**src/rtl/frame_sequencer.sv**
```systemverilog
// frame_sequencer: buffers an 11-bit sample stream, tags each sample with a
// slot index derived from start-of-frame markers, and holds every
// (data, dataChange) pair long enough for a bank that samples once per 11 clocks.
module frame_sequencer #(
  parameter int DATA_W      = 11,
  parameter int IDX_W       = 6,
  parameter int HOLD_CYCLES = 12,
  parameter int FIFO_DEPTH  = 4
) (
  input  logic              clk,
  input  logic              rst_n,
  input  logic [DATA_W-1:0] in_data,
  input  logic              in_sof,
  input  logic              in_valid,
  output logic              in_ready,
  output logic [DATA_W-1:0] data,
  output logic [IDX_W-1:0]  dataChange,
  output logic              busy,
  output logic              frame_done,
  output logic              sof_err
);

  localparam int PTR_W  = (FIFO_DEPTH > 1) ? $clog2(FIFO_DEPTH) : 1;
  localparam int CNT_W  = $clog2(FIFO_DEPTH + 1);
  localparam int HCNT_W = $clog2(HOLD_CYCLES + 1);
  localparam logic [IDX_W-1:0]  LAST_SLOT  = '1;
  localparam logic [CNT_W-1:0]  FULL_COUNT = CNT_W'(FIFO_DEPTH);
  localparam logic [HCNT_W-1:0] HOLD_LOAD  = HCNT_W'(HOLD_CYCLES - 1);

  typedef enum logic {
    IDLE = 1'b0,
    HOLD = 1'b1
  } state_t;

  state_t state, next_state;

  logic [DATA_W:0]     mem [FIFO_DEPTH];
  logic [PTR_W-1:0]    wr_ptr, rd_ptr;
  logic [CNT_W-1:0]    count;
  logic                fifo_full, fifo_empty;
  logic                push, pop;

  logic [HCNT_W-1:0]   hold_cnt;
  logic [IDX_W-1:0]    last_idx;
  logic                sof_seen;

  logic [DATA_W:0]     head;
  logic                head_sof;
  logic [DATA_W-1:0]   head_data;
  logic [IDX_W-1:0]    next_idx;
  logic                err_now;
  logic                hold_done;

  // Full/empty come from the registered count only, so a pop in the same
  // cycle never opens the door for a push into a full buffer.
  assign fifo_full  = (count == FULL_COUNT);
  assign fifo_empty = (count == '0);
  assign in_ready   = !fifo_full;
  assign push       = in_valid && !fifo_full;
  assign busy       = (state == HOLD);
  assign hold_done  = (state == HOLD) && (hold_cnt == '0);

  assign head      = mem[rd_ptr];
  assign head_sof  = head[DATA_W];
  assign head_data = head[DATA_W-1:0];
  assign next_idx  = head_sof ? '0 : last_idx + IDX_W'(1);
  assign err_now   = head_sof ? (last_idx != LAST_SLOT)
                              : ((last_idx == LAST_SLOT) && sof_seen);

  // Storage array: written on accepted pushes, contents need no reset.
  always_ff @(posedge clk) begin
    if (push) begin
      mem[wr_ptr] <= {in_sof, in_data};
    end
  end

  // Buffer pointers and occupancy; reset drops every buffered entry.
  always_ff @(posedge clk) begin
    if (!rst_n) begin
      wr_ptr <= '0;
      rd_ptr <= '0;
      count  <= '0;
    end else begin
      if (push) wr_ptr <= (wr_ptr == PTR_W'(FIFO_DEPTH - 1)) ? '0 : wr_ptr + PTR_W'(1);
      if (pop)  rd_ptr <= (rd_ptr == PTR_W'(FIFO_DEPTH - 1)) ? '0 : rd_ptr + PTR_W'(1);
      case ({push, pop})
        2'b10:   count <= count + CNT_W'(1);
        2'b01:   count <= count - CNT_W'(1);
        default: count <= count;
      endcase
    end
  end

  // State register.
  always_ff @(posedge clk) begin
    if (!rst_n) state <= IDLE;
    else        state <= next_state;
  end

  // Next-state and pop decision; a pop at the end of a window reloads gaplessly.
  always_comb begin
    next_state = state;
    pop        = 1'b0;
    case (state)
      IDLE: begin
        if (!fifo_empty) begin
          pop        = 1'b1;
          next_state = HOLD;
        end
      end
      HOLD: begin
        if (hold_cnt == '0) begin
          if (!fifo_empty) pop = 1'b1;
          else             next_state = IDLE;
        end
      end
      default: next_state = IDLE;
    endcase
  end

  // Output pair, slot tracking, hold timer and framing flags.
  always_ff @(posedge clk) begin
    if (!rst_n) begin
      data       <= '0;
      dataChange <= '0;
      last_idx   <= LAST_SLOT;
      sof_seen   <= 1'b0;
      sof_err    <= 1'b0;
      hold_cnt   <= '0;
      frame_done <= 1'b0;
    end else begin
      frame_done <= hold_done && (dataChange == LAST_SLOT);
      if (pop) begin
        data       <= head_data;
        dataChange <= next_idx;
        last_idx   <= next_idx;
        hold_cnt   <= HOLD_LOAD;
        if (head_sof) sof_seen <= 1'b1;
        if (err_now)  sof_err  <= 1'b1;
      end else if ((state == HOLD) && (hold_cnt != '0)) begin
        hold_cnt <= hold_cnt - HCNT_W'(1);
      end
    end
  end

endmodule

```
**config.mk**
```make
export PLATFORM = asap7
export DESIGN_NAME = frame_sequencer
export DESIGN_NICKNAME = d
export VERILOG_FILES = /design/src/rtl/frame_sequencer.sv
export SDC_FILE = /design/constraint.sdc
export NUM_CORES = 1
export LEC_CHECK = 0
export BUFFER_PORTS_ARGS = -buffer_cell BUFx2_ASAP7_75t_R
export CORE_MARGIN = 0.75
export CORE_UTILIZATION = 60
export CORNER = BC
export DETAILED_ROUTE_END_ITERATION = 7
export PLACE_DENSITY = 0.79
export SKIP_LAST_GASP = 1
export SLEW_MARGIN = 30
export SYNTH_ARGS = -nofsm -noshare
export SYNTH_HDL_FRONTEND = slang
export SYNTH_SLANG_ARGS = --single-unit
export TNS_END_PERCENT = 5
```
**constraint.sdc**
```tcl
# times in ps, capacitances in fF
create_clock -name clk -period 225 [get_ports clk]
set_clock_uncertainty 5 [all_clocks]
set_input_delay 56.25 -clock clk [delete_from_list [all_inputs] [get_ports clk]]
set_output_delay 56.25 -clock clk [all_outputs]
set_load 0.5 [all_outputs]
```
==> results of run 1 <==
-- placed cells by master, fill, tap and decap left out, drive strengths merged, types with 2 or more instances in the layout --
cell type,instances
NOR2,52
AND3,11
AO21,55
AND5,2
NAND2,26
OR3,16
INV,66
XNOR2,7
OR2,3
OA21,9
AND2,12
XOR2,2
OR5,2
AO221,3
DFFHQN,88
OAI21,4
OA211,39
OR4,3
AO22,3
BUF,66
-- cell families (layout without fill, tap and decap cells) --
family	Yosys count	after routing	synth area share, %
xor gates and xnor gates	9	9	2.50
and+or+nand+nor	130	130	20.6
buffers and inverters	93	132	10.8
DFF	88	88	44.4
AOI/OAI and AO/OA	117	117	21.8
-- metrics by stage --
stage	cells	hold WS (ps)	cell area, sq um	setup WS (ps)	total power [mW]
after floorplan	437	34.9	57.8	33.6	2.19
after global placement	530	36.3	60.6	17.9	2.30
after detailed placement	530	36.9	60.6	13.8	2.31
after CTS	546	14.1	62.9	4.55	2.76
after global routing	548	10.9	63.1	2.17	2.86
final	548	14.7	63.1	9.83	2.76
-- layer usage --
metal	track usage (%)	share of wire, %	vias to the layer above
M7	0	0	-
M6	0	0	0
M5	3.10	2.5	0
M4	2.48	7.6	29
M3	18.9	50	161
M2	20.8	40	1912
M1	-	-	1507
-- power by group through the flow --
stage / registers, mW / logic [mW] / clock network, mW
global placement: 1.15 / 1.14 / 0
global route: 1.14 / 1.23 / 0.483
CTS: 1.13 / 1.16 / 0.467
floorplan: 1.14 / 1.05 / 0
finish: 1.13 / 1.17 / 0.465
detailed placement: 1.16 / 1.15 / 0
-- final cells by class --
type	count	area [sq um]
sequential	88	25.7
fill	505	31.9
clock buffer	13	2.04
inverter	63	2.76
multi-input combinational	256	25.9
timing repair buffer	53	4.36
tap	72	2.10
clock inverter	3	0.277
-- flip-flops by register name (all words and copies together) (netlist names), named ones only --
signal      count
wr_ptr          2
rd_ptr          2
data           11
frame_done      1
busy            1
sof_err         1
dataChange      6
mem            48
hold_cnt        4
last_idx        6
count           3
sof_seen        1
-- critical path: cells and delay by family (launching register included) --
family / cells / cell delay [ps]
buf+inv: 2 / 33
flops: 1 / 44
simple gates: 2 / 27
-- path summary, 6_finish.rpt --
kind,slack (ps),start,end
worst max-delay path,10,count[1],in_ready
worst min-delay path,15,in_sof,mem[3][11]
worst max register to register,14,hold_cnt[0],data[2]
worst min register to register,39,hold_cnt[3],hold_cnt[3]
==> summary.md, run 1 <==
| Metric | Value |
|---|---|
| Worst-margin pin slew | `73.5 ps` |
| Hold Path Cell Cnt | `2` |
| Post-synth top cells | `DFFHQNx1 (88), INVx1 (63), NOR2x1 (52), OA211x2 (39), AO21x2 (28)` |
| Iter 0 DRT Violations | `52` |
| CTS tree | `built` |
| Layout Area Growth over Synthesis | `9.18%` |
| Post-CTS setup buffers | `0` |
| Most common cell in the netlist | `DFFHQNx1` |
| Req. time, crit path | `164 ps` |
| Die footprint | `128 sq um` |
| Yosys top cell by area | `DFFHQNx1` |
| Final Util | `66.4%` |
| Cells after Synth | `437` |
| CP Capture Type | `output pin` |
| Crit-path cells | `BUFx3 > NAND2x2 > OR2x2 > BUFx2` |
| Final antenna-violating net count | `0` |
| Ant diodes | `0` |
| Async SR Flop Fraction | `0%` |
| Clock latency on the worst-skew pair | `49 ps` |
| Clock-pin slew on the worst setup and hold paths | `35 ps` |
| Mapped Area | `57.8 sq um` |
| Mapped Avg Cell Area | `0.132 sq um` |
| Status | `completed` |
| Share of cells above drive strength 1 | `35.9%` |
| Max-Cap Viols | `0` |
| Total grt overflow | `0` |
| Fin. Hold Viols | `0` |
| Starting density of the core | `60.8%` |
| Yosys Warn Count | `1` |
| Rows | `36` |
| Vias | `3609` |
| Final WL | `903 microns` |
| Pwr dens | `43800 nW/um^2` |
| Vias in the first global route | `3469` |
| Vias per Instance | `6.59` |
| Fmax | `4.65 GHz` |
| Clk pwr share | `16.8%` |
| Avg WL per Cell | `1.65 microns` |
| HPWL Detailed | `601 microns` |
| Chip width | `11.3 microns` |
| Remaining DRCs | `0` |
| Max Buffers Root-to-Sink | `2` |
| Htree depth | `3` |
| # clock sinks | `88` |
| Sequential share of the synthesized area | `44.4%` |
| Setup TNS Final | `0 ps` |
| Combinational share of power | `42.3%` |
| Switching pwr | `0.895 mW` |
| Final Cycle Share | `95.6%` |
| CTS Hold Buffers Added | `0` |
| Slew headroom | `77.0%` |
| Cell Int Power | `1.87 mW` |
| CTS resizes | `0` |
| Nets | `486` |
| First-pass GRT wire length | `1520 microns` |
| Share of the synthesized area in the top cell type | `44.4%` |
| WS Path Type | `reg -> out` |
| CTS Root Cell | `BUFx2` |
| Distinct cells, synth | `33` |
| Net Count, Synth | `452` |
| Hold Path Class | `in -> reg` |
| GPL Wtd Cong | `0.535` |
| Flops & latches, synth | `88` |
| Die Ht | `11.3 microns` |
| Io pins | `36` |
| Post-synth top flop | `DFFHQNx1` |
| Tmin final | `215 ps` |
| Share of power burned in registers | `40.9%` |
| Switching share of power | `32.4%` |
| Largest net degree at the start of global routing | `32` |
| Slowest CP cell | `DFFHQNx1` |
| GRT Total Usage | `9.26%` |
| Maximum vdd drop | `13600 uV` |
| Setup crit start kind | `register` |
| TritonCTS Buffers | `9` |
| FF-to-FF path depth | `5` |
| Synth top area cells | `DFFHQNx1 (44%), NOR2x1 (7.9%), OA211x2 (7.9%), AO21x2 (4.9%), INVx1 (4.8%)` |
| M2 Routed Length | `361 microns` |
| Max Slew Vio Count | `0` |
| Core area | `95.0 sq um` |
| Final setup fails | `0` |
| Leakage power | `38.5 nW` |
| Worst path arrival time | `154 ps` |
| Drt pass-1 iters | `4` |
| M4 Routed Length | `69 microns` |
| RSZ-0062 raised after global routing | `no` |
| Largest stage delay, worst path | `44 ps` |
| I/O Buffers | `35` |
| Crit Path Max Fanout | `6` |
| WL M3 | `448 microns` |
(Power assumes the default switching activity.)
==> run 2: changes to the inputs <==
CELL_PAD_IN_SITES_DETAIL_PLACEMENT = 0   (was default)
CELL_PAD_IN_SITES_GLOBAL_PLACEMENT = 1   (was default)
CORE_UTILIZATION = 46   (was 60)
PLACE_DENSITY = 0.76   (was 0.79)
TNS_END_PERCENT = 1   (was 5)
==> summary.md, run 2 (same netlist as run 1, synthesis figures left out) <==
| Metric | Value |
|---|---|
| Status | `completed` |
| Max reg flops | `48` |
| CTS Root Cell | `BUFx4` |
| Final WS setup | `9.49 ps` |
| GPL Wtd Cong | `0.539` |
| Final Util | `51.1%` |
| Final Cycle Share | `95.8%` |
| I/O Buffers | `35` |
| Clock latency on the worst-skew pair | `49 ps` |
| Most frequent cells in the layout | `DFFHQNx1 (88), INVx1 (63), NOR2x1 (52)` |
| Hold Path Class | `in -> reg` |
| Final antenna-violating net count | `0` |
| Remaining DRCs | `0` |
| Fmax | `4.64 GHz` |
| Max-Cap Viols | `0` |
| Slew headroom | `75.0%` |
| Commonest non-fill, non-tap cell in the layout | `DFFHQNx1` |
| M2 Routed Length | `432 microns` |
| GRT Total Usage | `7.31%` |
| Leakage power | `38.5 nW` |
| Iter 0 DRT Violations | `56` |
| WL M3 | `403 microns` |
| WS Path Type | `reg -> out` |
| Worst slack, placed | `20.3 ps` |
| Io pins | `36` |
| M4 Routed Length | `38 microns` |
| Starting density of the core | `46.7%` |
| Max Buffers Root-to-Sink | `2` |
| Largest net degree at the start of global routing | `32` |
| Chip width | `12.7 microns` |
| CP Capture Type | `output pin` |
| Final WL | `908 microns` |
| Setup crit start kind | `register` |
| Clock-pin slew on the worst setup and hold paths | `21 ps` |
| Post-CTS setup buffers | `0` |
| Vias | `3540` |
| Largest registers | `mem x48, data x11` |
| Req. time, crit path | `164 ps` |
| Final setup fails | `0` |
| Share of cells above drive strength 1 | `35.9%` |
| Crit Path Max Fanout | `5` |
| Die Ht | `12.7 microns` |
| CTS Hold Buffers Added | `0` |
| CTS resizes | `0` |
| Layout Area Growth over Synthesis | `9.54%` |
| First-pass GRT wire length | `1500 microns` |
| TritonCTS Buffers | `9` |
| Ant diodes | `0` |
| Most flops, register | `mem` |
| HPWL Detailed | `629 microns` |
| Die footprint | `161 sq um` |
| Worst-margin pin slew | `79.9 ps` |
| Pwr dens | `43100 nW/um^2` |
| Vias per Instance | `6.34` |
| Fin. Hold Viols | `0` |
| Top Metal Used | `M5` |
| Max Slew Vio Count | `0` |
| Hold_ws | `17.5 ps` |
| Htree depth | `3` |
| Setup TNS Final | `0 ps` |
| Avg WL per Cell | `1.63 microns` |
| Maximum vdd drop | `20800 uV` |
| Core area | `124 sq um` |
| RSZ-0062 raised after global routing | `no` |
| # clock sinks | `88` |
| Nets | `486` |
| CTS tree | `built` |
| Drt pass-1 iters | `4` |
| Worst path arrival time | `154 ps` |
| Tmin final | `216 ps` |
| Vias in the first global route | `3308` |
| Total grt overflow | `0` |
| Rows | `41` |
-- run 2: cell count changes in the layout (fill, tap and decap cells not counted) --
cell / delta
BUFx12: +1
BUFx2: -10
BUFx24: -2
BUFx3: -2
BUFx4: +9
BUFx4f: +3
BUFx6f: +2
INVx5: -1
-- run 2: final timing paths --
path	cells after the start	slack, ps	to	startpoint
setup / recovery	4	9	in_ready	count[0]
hold reg to reg	1	37	hold_cnt[3]	hold_cnt[3]
setup reg to reg	5	23	rd_ptr[1]	hold_cnt[2]
hold / removal	2	17	mem[3][0]	in_data[0]
-- run 2: through the flow --
stage	power [mW]	cell area, sq um	cells
after global routing	2.83	63.3	558
final	2.73	63.3	558
after detailed placement	2.33	61.2	542
after global placement	2.32	61.2	542
after CTS	2.75	63.3	558
after floorplan	2.19	57.8	437
-- run 2: worst max-delay path, cell delays in order (launching register included) --
cell and delay [ps]:
DFFHQNx1 44, BUFx3 21, NAND2x2 13, OR2x2 15, BUFx2 12
-- run 2: where the power goes --
part	switching, mW	internal (mW)	total [mW]
Combinational	0.510	0.654	1.16
Sequential	0.165	0.971	1.14
Clock	0.207	0.222	0.429
Total	0.882	1.85	2.73
-- run 2: layout make-up --
type                       instances  area (sq um)
clock buffer                      14          1.94
sequential                        88          25.7
inverter                          63          2.76
multi-input combinational        256          25.9
timing repair buffer              53          4.48
tap                               82          2.39
fill                             667          60.4
clock inverter                     2         0.175
-- run 2: metal layers --
layer | vias to the layer above | track usage (%)
M7 | - | 0
M5 | 0 | 3.44
M1 | 1507 | -
M4 | 34 | 1.91
M2 | 1882 | 17.8
M6 | 0 | 0
M3 | 117 | 13.1
==> run 3: changes to the inputs <==
BUFFER_PORTS_ARGS = -buffer_cell BUFx4_ASAP7_75t_R   (was -buffer_cell BUFx2_ASAP7_75t_R)
==> summary.md, run 3 (same netlist as run 1, synthesis figures left out) <==
| Metric | Value |
|---|---|
| Chip width | `12.7 microns` |
| Fin. Hold Viols | `0` |
| RSZ-0062 raised after global routing | `no` |
| Total power | `2.78 mW` |
| First-pass GRT wire length | `1560 microns` |
| Placed cell count | `541` |
| Crit Path Max Fanout | `5` |
| Die Ht | `12.7 microns` |
| Core area | `124 sq um` |
| CP Capture Type | `output pin` |
| Nets | `485` |
| Worst path arrival time | `160 ps` |
| Status | `completed` |
| Clock latency on the worst-skew pair | `49 ps` |
| CTS Hold Buffers Added | `0` |
| Max reg flops | `48` |
| Max-Cap Viols | `0` |
| GPL Wtd Cong | `0.533` |
| Max Buffers Root-to-Sink | `2` |
| Final WL | `943 microns` |
| Max Slew Vio Count | `0` |
| # clock sinks | `88` |
| Clock-pin slew on the worst setup and hold paths | `21 ps` |
| CTS resizes | `0` |
| Post-Layout Cell Count | `556` |
| Reg2Reg Setup Slack | `28 ps` |
| Worst slack, placed | `23.6 ps` |
| Final Util | `51.8%` |
| Commonest non-fill, non-tap cell in the layout | `DFFHQNx1` |
| Final Cell Area | `64.1 sq um` |
| Largest net degree at the start of global routing | `32` |
| Final Cycle Share | `98.3%` |
| Setup crit start kind | `register` |
| Die footprint | `161 sq um` |
| Fmax | `4.52 GHz` |
| CTS tree | `built` |
| Setup TNS Final | `0 ps` |
| Vias | `3625` |
| Total grt overflow | `0` |
| Slew headroom | `78.9%` |
| Placed inst area | `61.9 sq um` |
| Final antenna-violating net count | `0` |
| Pwr dens | `43300 nW/um^2` |
| Iter 0 DRT Violations | `58` |
| Final WS setup | `3.73 ps` |
| Post-CTS setup buffers | `0` |
| Leakage power | `39.3 nW` |
| Starting density of the core | `46.7%` |
| Most frequent cells in the layout | `DFFHQNx1 (88), INVx1 (63), NOR2x1 (52)` |
| Largest registers | `mem x48, data x11` |
| I/O Buffers | `35` |
| Vias in the first global route | `3368` |
| Ant diodes | `0` |
| Remaining DRCs | `0` |
| Most flops, register | `mem` |
| GRT Total Usage | `7.51%` |
| CTS Root Cell | `BUFx4` |
| HPWL Detailed | `642 microns` |
| TritonCTS Buffers | `9` |
| Final setup fails | `0` |
| Share of cells above drive strength 1 | `35.7%` |
| Worst-margin pin slew | `67.5 ps` |
| Hold_ws | `21.1 ps` |
| Vias per Instance | `6.52` |
| Rows | `41` |
| Avg WL per Cell | `1.70 microns` |
| Io pins | `36` |
| Req. time, crit path | `164 ps` |
| WS Path Type | `reg -> out` |
| Maximum vdd drop | `24000 uV` |
| Drt pass-1 iters | `3` |
| Htree depth | `3` |
| Layout Area Growth over Synthesis | `11.0%` |
| Tmin final | `221 ps` |
| Hold Path Class | `in -> reg` |
[run 3: area by class of cell]
| type | instances | area [sq um] |
|---|---|---|
| inverters | 63 | 2.76 |
| clock buffers | 15 | 2.20 |
| well taps | 82 | 2.39 |
| repair buffers | 52 | 5.23 |
| flip-flops and latches | 88 | 25.7 |
| fillers | 633 | 59.6 |
| multi-input cells | 256 | 25.9 |
[run 3: path summary, 6_finish.rpt]
| path | from | endpoint | cells past startpoint |
|---|---|---|---|
| max | count[0] | in_ready | 4 |
| min | in_data[1] | mem[0][1] | 2 |
| max reg2reg | hold_cnt[2] | data[5] | 5 |
| min reg2reg | hold_cnt[3] | hold_cnt[3] | 1 |
[run 3: critical path, stage by stage, from the launching register on]
cell and delay (ps):
DFFHQNx1 44, BUFx3 21, NAND2x2 13, OR2x2 15, BUFx4 16
[run 3: power breakdown]
part           leakage [nW]  switching, mW  internal, mW
Clock                  1.91          0.198         0.255
Sequential             13.6          0.162         0.972
Combinational          23.8          0.513         0.674
Total                  39.3          0.874          1.90
[run 3: metal layers]
metal | vias to the layer above | routed length (microns) | track usage (%)
M7 | - | 0 | 0
M2 | 1952 | 450 | 19.3
M5 | 0 | 28 | 2.87
M3 | 134 | 404 | 13.2
M1 | 1504 | - | -
M6 | 0 | 0 | 0
M4 | 35 | 59 | 1.77
